<file path="config.mk">
export PLATFORM = ihp-sg13g2
export DESIGN_NAME = uart_tx_framer
export DESIGN_NICKNAME = d
export VERILOG_FILES = /design/src/rtl/uart_pkg.sv /design/src/rtl/uart_tx_framer.sv
export SDC_FILE = /design/constraint.sdc
export NUM_CORES = 1
export LEC_CHECK = 0
export BUFFER_PORTS_ARGS = -buffer_cell sg13g2_buf_2
export CORE_AREA = 20 20 83 86
export DETAILED_ROUTE_END_ITERATION = 8
export DIE_AREA = 0 0 103 106
export GPL_ROUTABILITY_DRIVEN = 0
export HOLD_SLACK_MARGIN = 0.12
export PLACE_DENSITY = 0.72
export SLEW_MARGIN = 20
export SYNTH_ARGS = -nofsm -noshare
export SYNTH_HDL_FRONTEND = slang
export SYNTH_SLANG_ARGS = --single-unit
</file>
<file path="constraint.sdc">
create_clock -name Clk -period 2.4 [get_ports Clk]
set_clock_uncertainty 0.15 [all_clocks]
set_input_delay 0 -clock Clk [delete_from_list [all_inputs] [get_ports Clk]]
set_output_delay 0 -clock Clk [all_outputs]
set_load 0.1 [all_outputs]
</file>
<file path="src/rtl/uart_pkg.sv">
// Shared UART definitions: transmit FSM state encoding, line levels and legal parameter ranges.
package uart_pkg;

    typedef enum logic [2:0] {
        IDLE   = 3'd0,
        ARM    = 3'd1,
        START  = 3'd2,
        DATA   = 3'd3,
        PARITY = 3'd4,
        STOP   = 3'd5
    } tx_state_e;

    localparam logic UART_IDLE_LVL  = 1'b1;
    localparam logic UART_START_LVL = 1'b0;

    localparam int unsigned DATA_W_MIN    = 5;
    localparam int unsigned DATA_W_MAX    = 9;
    localparam int unsigned STOP_BITS_MIN = 1;
    localparam int unsigned STOP_BITS_MAX = 2;

endpackage

</file>
<file path="src/rtl/uart_tx_framer.sv">
// UART transmit framer: start bit, DATA_W data bits, optional parity, 1-2 stop bits, one bit per tick_i.
// Parity bit is compiled in only when UART_TX_PARITY_EN is defined.
module uart_tx_framer
    import uart_pkg::*;
#(
    parameter int unsigned DATA_W     = 8,
    parameter int unsigned STOP_BITS  = 1,
    parameter int unsigned MSB_FIRST  = 0,
    parameter int unsigned PARITY_ODD = 0
) (
    input  logic              Clk,
    input  logic              rst,
    input  logic              tick_i,
    input  logic              valid_i,
    input  logic [DATA_W-1:0] data_i,
    output logic              ready_o,
    output logic              serial_o,
    output logic              busy_o,
    output logic              done_o
);

    localparam int unsigned CNT_W = $clog2(DATA_W + 1);
    localparam logic [CNT_W-1:0] DATA_LAST = CNT_W'(DATA_W - 1);
    localparam logic [CNT_W-1:0] STOP_LAST = CNT_W'(STOP_BITS - 1);

    // Elaboration-time parameter range checks
    if (DATA_W < DATA_W_MIN || DATA_W > DATA_W_MAX) begin : g_bad_data_w
        $error("uart_tx_framer: DATA_W out of range");
    end
    if (STOP_BITS < STOP_BITS_MIN || STOP_BITS > STOP_BITS_MAX) begin : g_bad_stop_bits
        $error("uart_tx_framer: STOP_BITS out of range");
    end
    if (MSB_FIRST > 1 || PARITY_ODD > 1) begin : g_bad_flags
        $error("uart_tx_framer: MSB_FIRST and PARITY_ODD must be 0 or 1");
    end

    tx_state_e         state_q, state_d;
    logic [DATA_W-1:0] shreg_q, shreg_d;
    logic [CNT_W-1:0]  cnt_q, cnt_d;
    logic              serial_d;
    logic              done_d;
`ifdef UART_TX_PARITY_EN
    logic              par_q, par_d;
`endif

    // Advance the shift register so the next bit to send sits at the output end
    function automatic logic [DATA_W-1:0] shift_next(input logic [DATA_W-1:0] v);
        if (MSB_FIRST != 0) begin
            return {v[DATA_W-2:0], 1'b0};
        end
        return {1'b0, v[DATA_W-1:1]};
    endfunction

    function automatic logic head_bit(input logic [DATA_W-1:0] v);
        return (MSB_FIRST != 0) ? v[DATA_W-1] : v[0];
    endfunction

    // Next-state, datapath and next-output decode
    always_comb begin
        state_d  = state_q;
        shreg_d  = shreg_q;
        cnt_d    = cnt_q;
        done_d   = 1'b0;
        serial_d = UART_IDLE_LVL;
`ifdef UART_TX_PARITY_EN
        par_d    = par_q;
`endif

        case (state_q)
            IDLE: begin
                if (valid_i) begin
                    shreg_d = data_i;
                    cnt_d   = '0;
                    state_d = ARM;
`ifdef UART_TX_PARITY_EN
                    par_d   = (^data_i) ^ 1'(PARITY_ODD);
`endif
                end
            end
            ARM: begin
                if (tick_i) begin
                    state_d = START;
                end
            end
            START: begin
                if (tick_i) begin
                    state_d = DATA;
                end
            end
            DATA: begin
                if (tick_i) begin
                    shreg_d = shift_next(shreg_q);
                    if (cnt_q == DATA_LAST) begin
                        cnt_d = '0;
`ifdef UART_TX_PARITY_EN
                        state_d = PARITY;
`else
                        state_d = STOP;
`endif
                    end else begin
                        cnt_d = cnt_q + CNT_W'(1);
                    end
                end
            end
`ifdef UART_TX_PARITY_EN
            PARITY: begin
                if (tick_i) begin
                    state_d = STOP;
                end
            end
`endif
            STOP: begin
                if (tick_i) begin
                    if (cnt_q == STOP_LAST) begin
                        cnt_d   = '0;
                        state_d = IDLE;
                        done_d  = 1'b1;
                    end else begin
                        cnt_d = cnt_q + CNT_W'(1);
                    end
                end
            end
            default: begin
                state_d = IDLE;
            end
        endcase

        // Line level for the bit that begins on this edge
        case (state_d)
            START:   serial_d = UART_START_LVL;
            DATA:    serial_d = head_bit(shreg_d);
`ifdef UART_TX_PARITY_EN
            PARITY:  serial_d = par_d;
`endif
            default: serial_d = UART_IDLE_LVL;
        endcase
    end

    // State, datapath and registered outputs
    always_ff @(posedge Clk) begin
        if (rst) begin
            state_q  <= IDLE;
            shreg_q  <= '0;
            cnt_q    <= '0;
            serial_o <= UART_IDLE_LVL;
            busy_o   <= 1'b0;
            ready_o  <= 1'b1;
            done_o   <= 1'b0;
`ifdef UART_TX_PARITY_EN
            par_q    <= 1'b0;
`endif
        end else begin
            state_q  <= state_d;
            shreg_q  <= shreg_d;
            cnt_q    <= cnt_d;
            serial_o <= serial_d;
            busy_o   <= (state_d != IDLE);
            ready_o  <= (state_d == IDLE);
            done_o   <= done_d;
`ifdef UART_TX_PARITY_EN
            par_q    <= par_d;
`endif
        end
    end

endmodule

</file>
== Yosys cells after proc, flatten, opt, wreduce, memory -nomap -nowiden ==
Index checks and enable logic that the tools add are counted.
Word-level totals
  bits in registers: 19
  input bits: 12
  output and inout port bits: 4
  word-level logic and storage cells: 49
Cells by class
  add/subtract/negate cells: 1
  equal/unequal tests: 10
  mux-type cells: 19
  bitwise operators: 2
  reductions and logical operators: 9
Operators with widths (count)
  3-bit 2-to-1 mux: 7
  4-bit 2-to-1 mux: 5
  8-bit 2-to-1 mux: 2
  8-bit one-hot mux with 2 select lines: 1
  3-bit one-hot mux with 5 select lines: 1
  3-bit by 2-bit == test with 1-bit output, second input constant: 4
  4-bit one-hot mux with 3 select lines: 1
  3-bit logical NOT: 2
  2-bit != test, second input constant: 3
  3-bit nonzero test: 2
  4-bit by 1-bit adder with 4-bit output, second input constant: 1
  4-bit by 3-bit == test with 1-bit output, second input constant: 1
  4-bit logical NOT: 1
  4-bit AND reduction: 1
  3-bit by 1-bit == test with 1-bit output, second input constant: 1
  3-bit == test, second input constant: 1
  3-bit AND reduction: 1
  3-bit OR reduction: 1
  1-bit NOT: 2
  1-bit one-hot mux with 2 select lines: 1
  2-bit nonzero test: 1
  1-bit 2-to-1 mux: 1

== Longest topological paths before layout ==
Gate-level depths: netlist of run 1.
  depth after elaboration: 6
  depth in mapped cells: 6
  mapped depth without buffers: 5

== Worst setup path before layout of run 1 ==
Ideal clock, no wire load.
  path kind: register -> register
  start: register state_q[0]
  end: register serial_o
  library setup time: 0.131 ns
  arrival: 0.927 ns
  required time: 2.119 ns
  path slack: 1.192 ns
  stages on the path, launching flop included: 6
  buffers on the path: 0
  period minus slack after synthesis: 1.208 ns
  cell sequence: dfrbpq_1 > or2_1 > nor3_2 > nor2_2 > a221oi_1 > o21ai_1
Between the ends
  longest elaborated chain between the ends: 5
  elaborated cells between the ends (all ways): 17
  classes of those cells: 6 x eq/ne; 10 x mux; 1 x reduce/logical
RTL lines
  start, declared: RTL line uart_tx_framer.sv:37  | tx_state_e state_q, state_d;
  start signal, assigned: RTL line uart_tx_framer.sv:153  | state_q <= state_d;
  3-bit 2-to-1 mux (on tied branches): RTL line uart_tx_framer.sv:114, uart_tx_framer.sv:93
  3-bit 2-to-1 mux (on tied branches): RTL line uart_tx_framer.sv:113, uart_tx_framer.sv:91
  3-bit one-hot mux with 5 select lines: RTL line uart_tx_framer.sv:69  | case (state_q)
  3-bit by 2-bit == test with 1-bit output: RTL line uart_tx_framer.sv:129  | case (state_d)
  1-bit one-hot mux with 2 select lines (*): RTL line uart_tx_framer.sv:129
  end signal, assigned: RTL line uart_tx_framer.sv:156  | serial_o <= serial_d;
  end, declared: RTL line uart_tx_framer.sv:17  | output logic serial_o,
Mark *: on every way between the ends. The rest lies on a longest branch, timed or not.
A chain may end at the register's enable or synchronous reset.

== Worst setup path in the final report of run 1 ==
  start: register cnt_q[1]
  end: register busy_o
Between the ends
  longest elaborated chain between the ends: 5
  elaborated cells between the ends (all ways): 8
  classes of those cells: 1 x eq/ne; 5 x mux; 2 x reduce/logical
RTL lines
  start, declared: RTL line uart_tx_framer.sv:39  | logic [CNT_W-1:0] cnt_q, cnt_d;
  start signal, assigned: RTL line uart_tx_framer.sv:155  | cnt_q <= cnt_d;
  4-bit by 3-bit == test with 1-bit output / 4-bit logical NOT (equally long branches): RTL line uart_tx_framer.sv:93, uart_tx_framer.sv:114
  3-bit 2-to-1 mux (on tied branches): RTL line uart_tx_framer.sv:93, uart_tx_framer.sv:114
  3-bit 2-to-1 mux (on tied branches): RTL line uart_tx_framer.sv:91, uart_tx_framer.sv:113
  3-bit one-hot mux with 5 select lines (*): RTL line uart_tx_framer.sv:69
  3-bit nonzero test (*): RTL line uart_tx_framer.sv:157  | busy_o <= (state_d != IDLE);
  end signal, assigned: RTL line uart_tx_framer.sv:157
  end, declared: RTL line uart_tx_framer.sv:18  | output logic busy_o,
Marks and branches as above.

==> qor.yml, run 1 <==
status: "complete, no violations"
multi_input_area_um2: 689
dp_hpwl_um: 2150
reg2reg_from: "cnt_q[1]"
drive_above_1_share_pct: 16.2
first_iter_violations: 105
placed_cells: 136
synth-warning-count: 1
viasPerCell: 5.47
endpoint_kind: "flop"
drv_slew: 0
syn_area_per_cell_um2: 16.9
wl_per_cell_um: 18.5
dr_total_vias: 842
grt-ovfl-total: 0
clock_path_buffers: 2
drv_fanout: 0
clk_pin_slew_ns: 0.06
ioPinCount: 16
fin_nets: 167
period_share_pct: 66.9
h-tree-depth: 2
postCtsSetupBuffers: 0
min_path_type: "flop to flop"
crit_type: "flop to flop"
crit_fanout: 5
cts_buffers: 5
die_x_um: 103
root_buffer: "buf_2"
cts_resized: 0
synthDistinctLibCells: 25
maxCapViolations: 0
syn-cell-area_um2: 1690
grt_first_pass_wirelength_um: 4720
drt_pass1_iterations: 4
diodes: 0
seqCellArea_um2: 931
die_area_um2: 10900
min_from: "shreg_q[1]"
tightest_slew_ns: 0.298
peakVddDrop_mv: 1.50
setup-violations-final: 0
p_leak_nw: 110
hold_viol: 0
final_area_um2: 2200
core_area_um2: 3770
taps: 0
start_util_pct: 44.7
grt_max_degree: 9
synth_seq_cells: 19
cts_sinks: 19
cp.required_ns: 2.33
clk-insertion-delay-late_ns: 0.19
std_cell_rows: 16
grt_pass1_vias: 822
synth_cells: 100
grt_util_all_layers_pct: 3.92
wl_um: 2840
fill_cells: 199
die_y_um: 106
slew_headroom_pct: 88.1
ant_nets: 0
placed_cell_area_um2: 1960
power_density_nw_per_um2: 294
final_cell_mix: "buf_2 (20), dfrbpq_1 (19), tiehi (19)"
cts_tree: "done"
min_period_ns: 1.60
area_growth_pct: 30.8
start_kind: "flop"
instances_no_fill: 154
fmax_ghz: 0.623
worstSetupStartpoint: "cnt_q[1]"
io_buffer_count: 15
antenna_found_initial: 0
mostFrequentLayoutCell: "buf_2"
ys_seq_area_share_pct: 55.2
fin_tns_setup_ns: 0
drcViolationCount: 0
crit_arrival_ns: 1.53
grt_setup_unrepaired: "false"
-- synth_stat cells, drive strengths merged --
library cell	instances	area (um2)
or2	4	36.3
inv	5	27.2
nor4	3	32.7
o21ai	6	54.4
and2	1	9.07
a221oi	1	14.5
tiehi	1	7.26
a22oi	8	86.8
a21oi	11	99.8
nand4	1	10.9
nor2	8	65.3
dfrbpq	19	931
nor2b	2	18.1
nand2	12	87.1
and4	1	16.3
nor3	2	25.4
nand3	6	54.4
nand2b	5	50.8
buf	2	30.8
xor2	1	14.5
a21o	1	12.7
-- kinds of logic (layout without fill, tap and decap cells) --
family / after synthesis / in the layout / share of synthesized area (%)
and+or+nand+nor: 45 / 45 / 24.1
AOI/OAI and AO/OA: 27 / 27 / 15.9
DFF: 19 / 19 / 55.2
buffers and inverters: 7 / 43 / 3.45
other: 1 / 19 / 0.431
xor gates and xnor gates: 1 / 1 / 0.861
-- power by group --
group          switching (W)  internal (W)  total [W]
sequential        0.00000590      0.000446   0.000452
combinational      0.0000542     0.0000329  0.0000872
clock              0.0000662     0.0000426   0.000109
total               0.000126      0.000521   0.000648
-- layout make-up --
cell class	instances	area share, %
Clock inverter	1	0.247
Timing Repair Buffer	32	16.7
Sequential cell	19	42.2
Tie cell	19	6.26
Clock buffer	5	2.06
Multi-Input combinational cell	73	31.3
Inverter	5	1.23
-- critical path: stages (launching register included) --
cell           delay, ns
dfrbpq_1            0.24
nand3_1             0.13
nor2_1              0.15
and4_2              0.22
nor4_1              0.05
dlygate4sd3_1       0.44
or2_1               0.12
-- state kept, by name, summed over array words and instances, names as in the netlist --
name / cells
serial_o: 1
shreg_q: 8
cnt_q: 4
done_o: 1
busy_o: 1
state_q: 3
ready_o: 1
-- metrics by stage --
step	power, W	utilization, %	hold slack, ns	setup slack [ns]
6_report	0.000648	58.4	0.156	0.795
5_1_grt	0.000671	58.4	0.181	0.690
4_1_cts	0.000651	58.4	0.162	0.803
3_5_place_dp	0.000533	51.9	0.0480	1.19
3_3_place_gp	0.000532	51.9	0.0474	1.21
2_1_floorplan	0.000510	-	-0.0973	1.19
-- layer usage --
layer / wire, um / part of all wire [%] / GRT usage (%) / vias to the layer above
Metal1: - / - / - / 456
Metal2: 1560 / 55 / 10.9 / 361
Metal3: 1210 / 43 / 5.63 / 25
Metal4: 72 / 2.5 / 0 / 0
Metal5: 0 / 0 / 0 / -
-- worst paths after layout --
path / end / slack [ns] / cells after the start
setup / recovery: busy_o / 0.80 / 6
setup reg to reg: busy_o / 0.80 / 6
hold / removal: shreg_q[1] / 0.16 / 2
hold reg to reg: shreg_q[1] / 0.16 / 2
-- repair_timing --
item,in CTS,in global routing
hold endpoints to repair,19,0
hold buffers,12,0
setup endpoints to repair,0,0
No activity file was read; power rests on OpenSTA's default activity.
==> run 2: changes to the inputs <==
==> constraint.sdc (replaced) <==
create_clock -name Clk -period 1.65 [get_ports Clk]
set_clock_uncertainty 0.15 [all_clocks]
set_input_delay 0 -clock Clk [delete_from_list [all_inputs] [get_ports Clk]]
set_output_delay 0 -clock Clk [all_outputs]
set_load 0.1 [all_outputs]
==> run 2 against run 1 <==
- clock-buffer cell count unchanged
- sequential share of layout area shrank 0.069 points
- non-clock buffer count is the same
- combinational power up 46%
- maximum frequency grew 3.6%
- wire length rose by 4.5%
- first-iteration DRC count down 50%
- via count shrank 0.48%
- highest routed layer unchanged
==> qor.yml, run 2 (synthesis gave the netlist of run 1 again) <==
status: "complete, no violations"
maxCapViolations: 0  # unchanged
largest_reg_flops: 8  # unchanged
grt_setup_unrepaired: "false"
fin_nets: 167  # unchanged
cts_tree: "done"
viasPerCell: 5.44  # -0.48%
fmax_ghz: 0.645  # +3.6%
clk_pin_slew_ns: 0.06  # about the same
std_cell_rows: 16  # unchanged
ant_nets: 0  # unchanged
wl_metal3_um: 1280  # +6.0%
wl_um: 2970  # +4.5%
min_path_type: "flop to flop"
drt_pass1_iterations: 4  # unchanged
drv_fanout: 0  # unchanged
crit_type: "flop to flop"
first_iter_violations: 53  # -50%
whs_ns: 0.154  # -0.00281 ns
fin_tns_setup_ns: 0  # unchanged
clk-insertion-delay-late_ns: 0.18  # about the same
wl_metal2_um: 1670  # +7.2%
worstReg2RegEnd: "busy_o"
placed_cell_area_um2: 1960  # unchanged
crit_end: "busy_o"
antenna_found_initial: 0  # unchanged
ioPinCount: 16  # unchanged
path_cells: "nand3_1 > nor2_2 > and4_2 > nor4_1 > dlygate4sd3_1 > or2_1"
drv_slew: 0  # unchanged
cp.required_ns: 1.58  # -0.75 ns
r2r_cells: 6  # unchanged
period_share_pct: 93.9  # +27 points
grt_max_degree: 9  # unchanged
postCtsSetupBuffers: 0  # unchanged
die_x_um: 103  # unchanged
dr_total_vias: 838  # -0.48%
setup-violations-final: 0  # unchanged
slowest_stage: "dlygate4sd3_1"
grt_first_pass_wirelength_um: 4900  # +3.8%
diodes: 0  # unchanged
start_util_pct: 44.7  # unchanged
die_y_um: 106  # unchanged
crit_arrival_ns: 1.48  # -0.05 ns
grt_pass1_vias: 850  # +3.4%
drive_above_1_share_pct: 16.9  # +0.65 points
path_delay_family: "simple AND/OR/NAND/NOR gates"
dp_hpwl_um: 2190  # +1.9%
peakVddDrop_mv: 2.48  # +65%
root_buffer: "buf_2"
final_cell_mix: "buf_2 (20), dfrbpq_1 (19), tiehi (19)"
tightest_slew_ns: 0.347  # +0.0488 ns
power_w: 0.000941  # +45%
area_growth_pct: 31.0
drcViolationCount: 0  # unchanged
power_density_nw_per_um2: 426  # +45%
grt-ovfl-total: 0  # unchanged
die_area_um2: 10900  # unchanged
critPathBufInv: 1  # unchanged
hold_viol: 0  # unchanged
reg2reg_from: "cnt_q[1]"
reg_top3: "shreg_q (8), cnt_q (4), state_q (3)"
start_kind: "flop"
crit_fanout: 5  # unchanged
min_period_ns: 1.55  # -0.0555 ns
cts_sinks: 19  # unchanged
r2r_slack_ns: 0.10  # -0.69 ns
wl_metal4_um: 18  # -75%
taps: 0  # unchanged
worstSetupStartpoint: "cnt_q[1]"
hold_depth: 2  # unchanged
crit_cells: 6  # unchanged
core_area_um2: 3770  # unchanged
mostFrequentLayoutCell: "buf_2"
p_leak_nw: 105  # -4.6%
cpPeakStageDelay_ns: 0.43  # about the same
final_area_um2: 2210  # +0.16%
slew_headroom_pct: 86.2  # -1.9 points
wl_per_cell_um: 19.3  # +4.5%
grt_util_all_layers_pct: 4.13  # +0.21 points
endpoint_kind: "flop"
h-tree-depth: 2  # unchanged
regMostFlops: "shreg_q"
cts_buffers: 5  # unchanged
final_util_pct: 58.5  # +0.096 points
io_buffer_count: 15  # unchanged
clock_path_buffers: 2  # unchanged
[run 2: cell count changes in the layout (fill, tap and decap cells not counted)]
cell | before | now
nor2_2 | 2 | 3
nor2_1 | 6 | 5
[run 2: how the worst min path moves through the flow]
stage                            end  slack (ns)       start
after floorplan           state_q[2]        -0.1         rst
after detailed placement  state_q[1]        0.04         rst
after global placement    state_q[1]        0.04         rst
after global routing      shreg_q[6]        0.18  shreg_q[6]
after CTS                 shreg_q[1]        0.16  shreg_q[1]
final                     shreg_q[1]        0.15  shreg_q[1]
[run 2: area by class of cell]
cell class	instances	area [um2]
clock buffer	5	45.4
inverter	5	27.2
tie	19	138
multi-input combinational	73	693
fill	226	1570
sequential	19	931
clock inverter	1	5.44
timing repair buffer	32	368
[run 2: layer usage]
metal / global-route usage, % / share of wire, % / vias up
Metal1: - / - / 456
Metal4: 0 / 0.61 / 0
Metal5: 0 / 0 / -
Metal2: 11.2 / 56 / 372
Metal3: 6.09 / 43 / 10
[run 2: worst reg2reg max path, delay by kind of cell (launching register included)]
family / cells / stage delay [ns]
simple gates: 5 / 0.63
flops: 1 / 0.23
buf+inv: 1 / 0.43
[run 2: through the flow]
| step | setup slack, ns | std cells |
|---|---|---|
| floorplan | 0.442 | 118 |
| global placement | 0.438 | 136 |
| detailed placement | 0.417 | 136 |
| CTS | 0.0884 | 154 |
| global route | 0.0434 | 154 |
| finish | 0.101 | 154 |
[run 2: timing repair]
item | 4_1_cts | 5_1_grt
resized for setup | 0 | 1
hold endpoints to repair | 19 | 0
hold buffers | 12 | 0
endpoints found under the setup margin | 0 | 1
[run 2: power by group]
group / total, W / switching, W / internal [W]
Sequential: 0.000657 / 0.00000854 / 0.000648
Clock: 0.000157 / 0.0000952 / 0.0000621
Combinational: 0.000127 / 0.0000792 / 0.0000479
Total: 0.000941 / 0.000183 / 0.000758
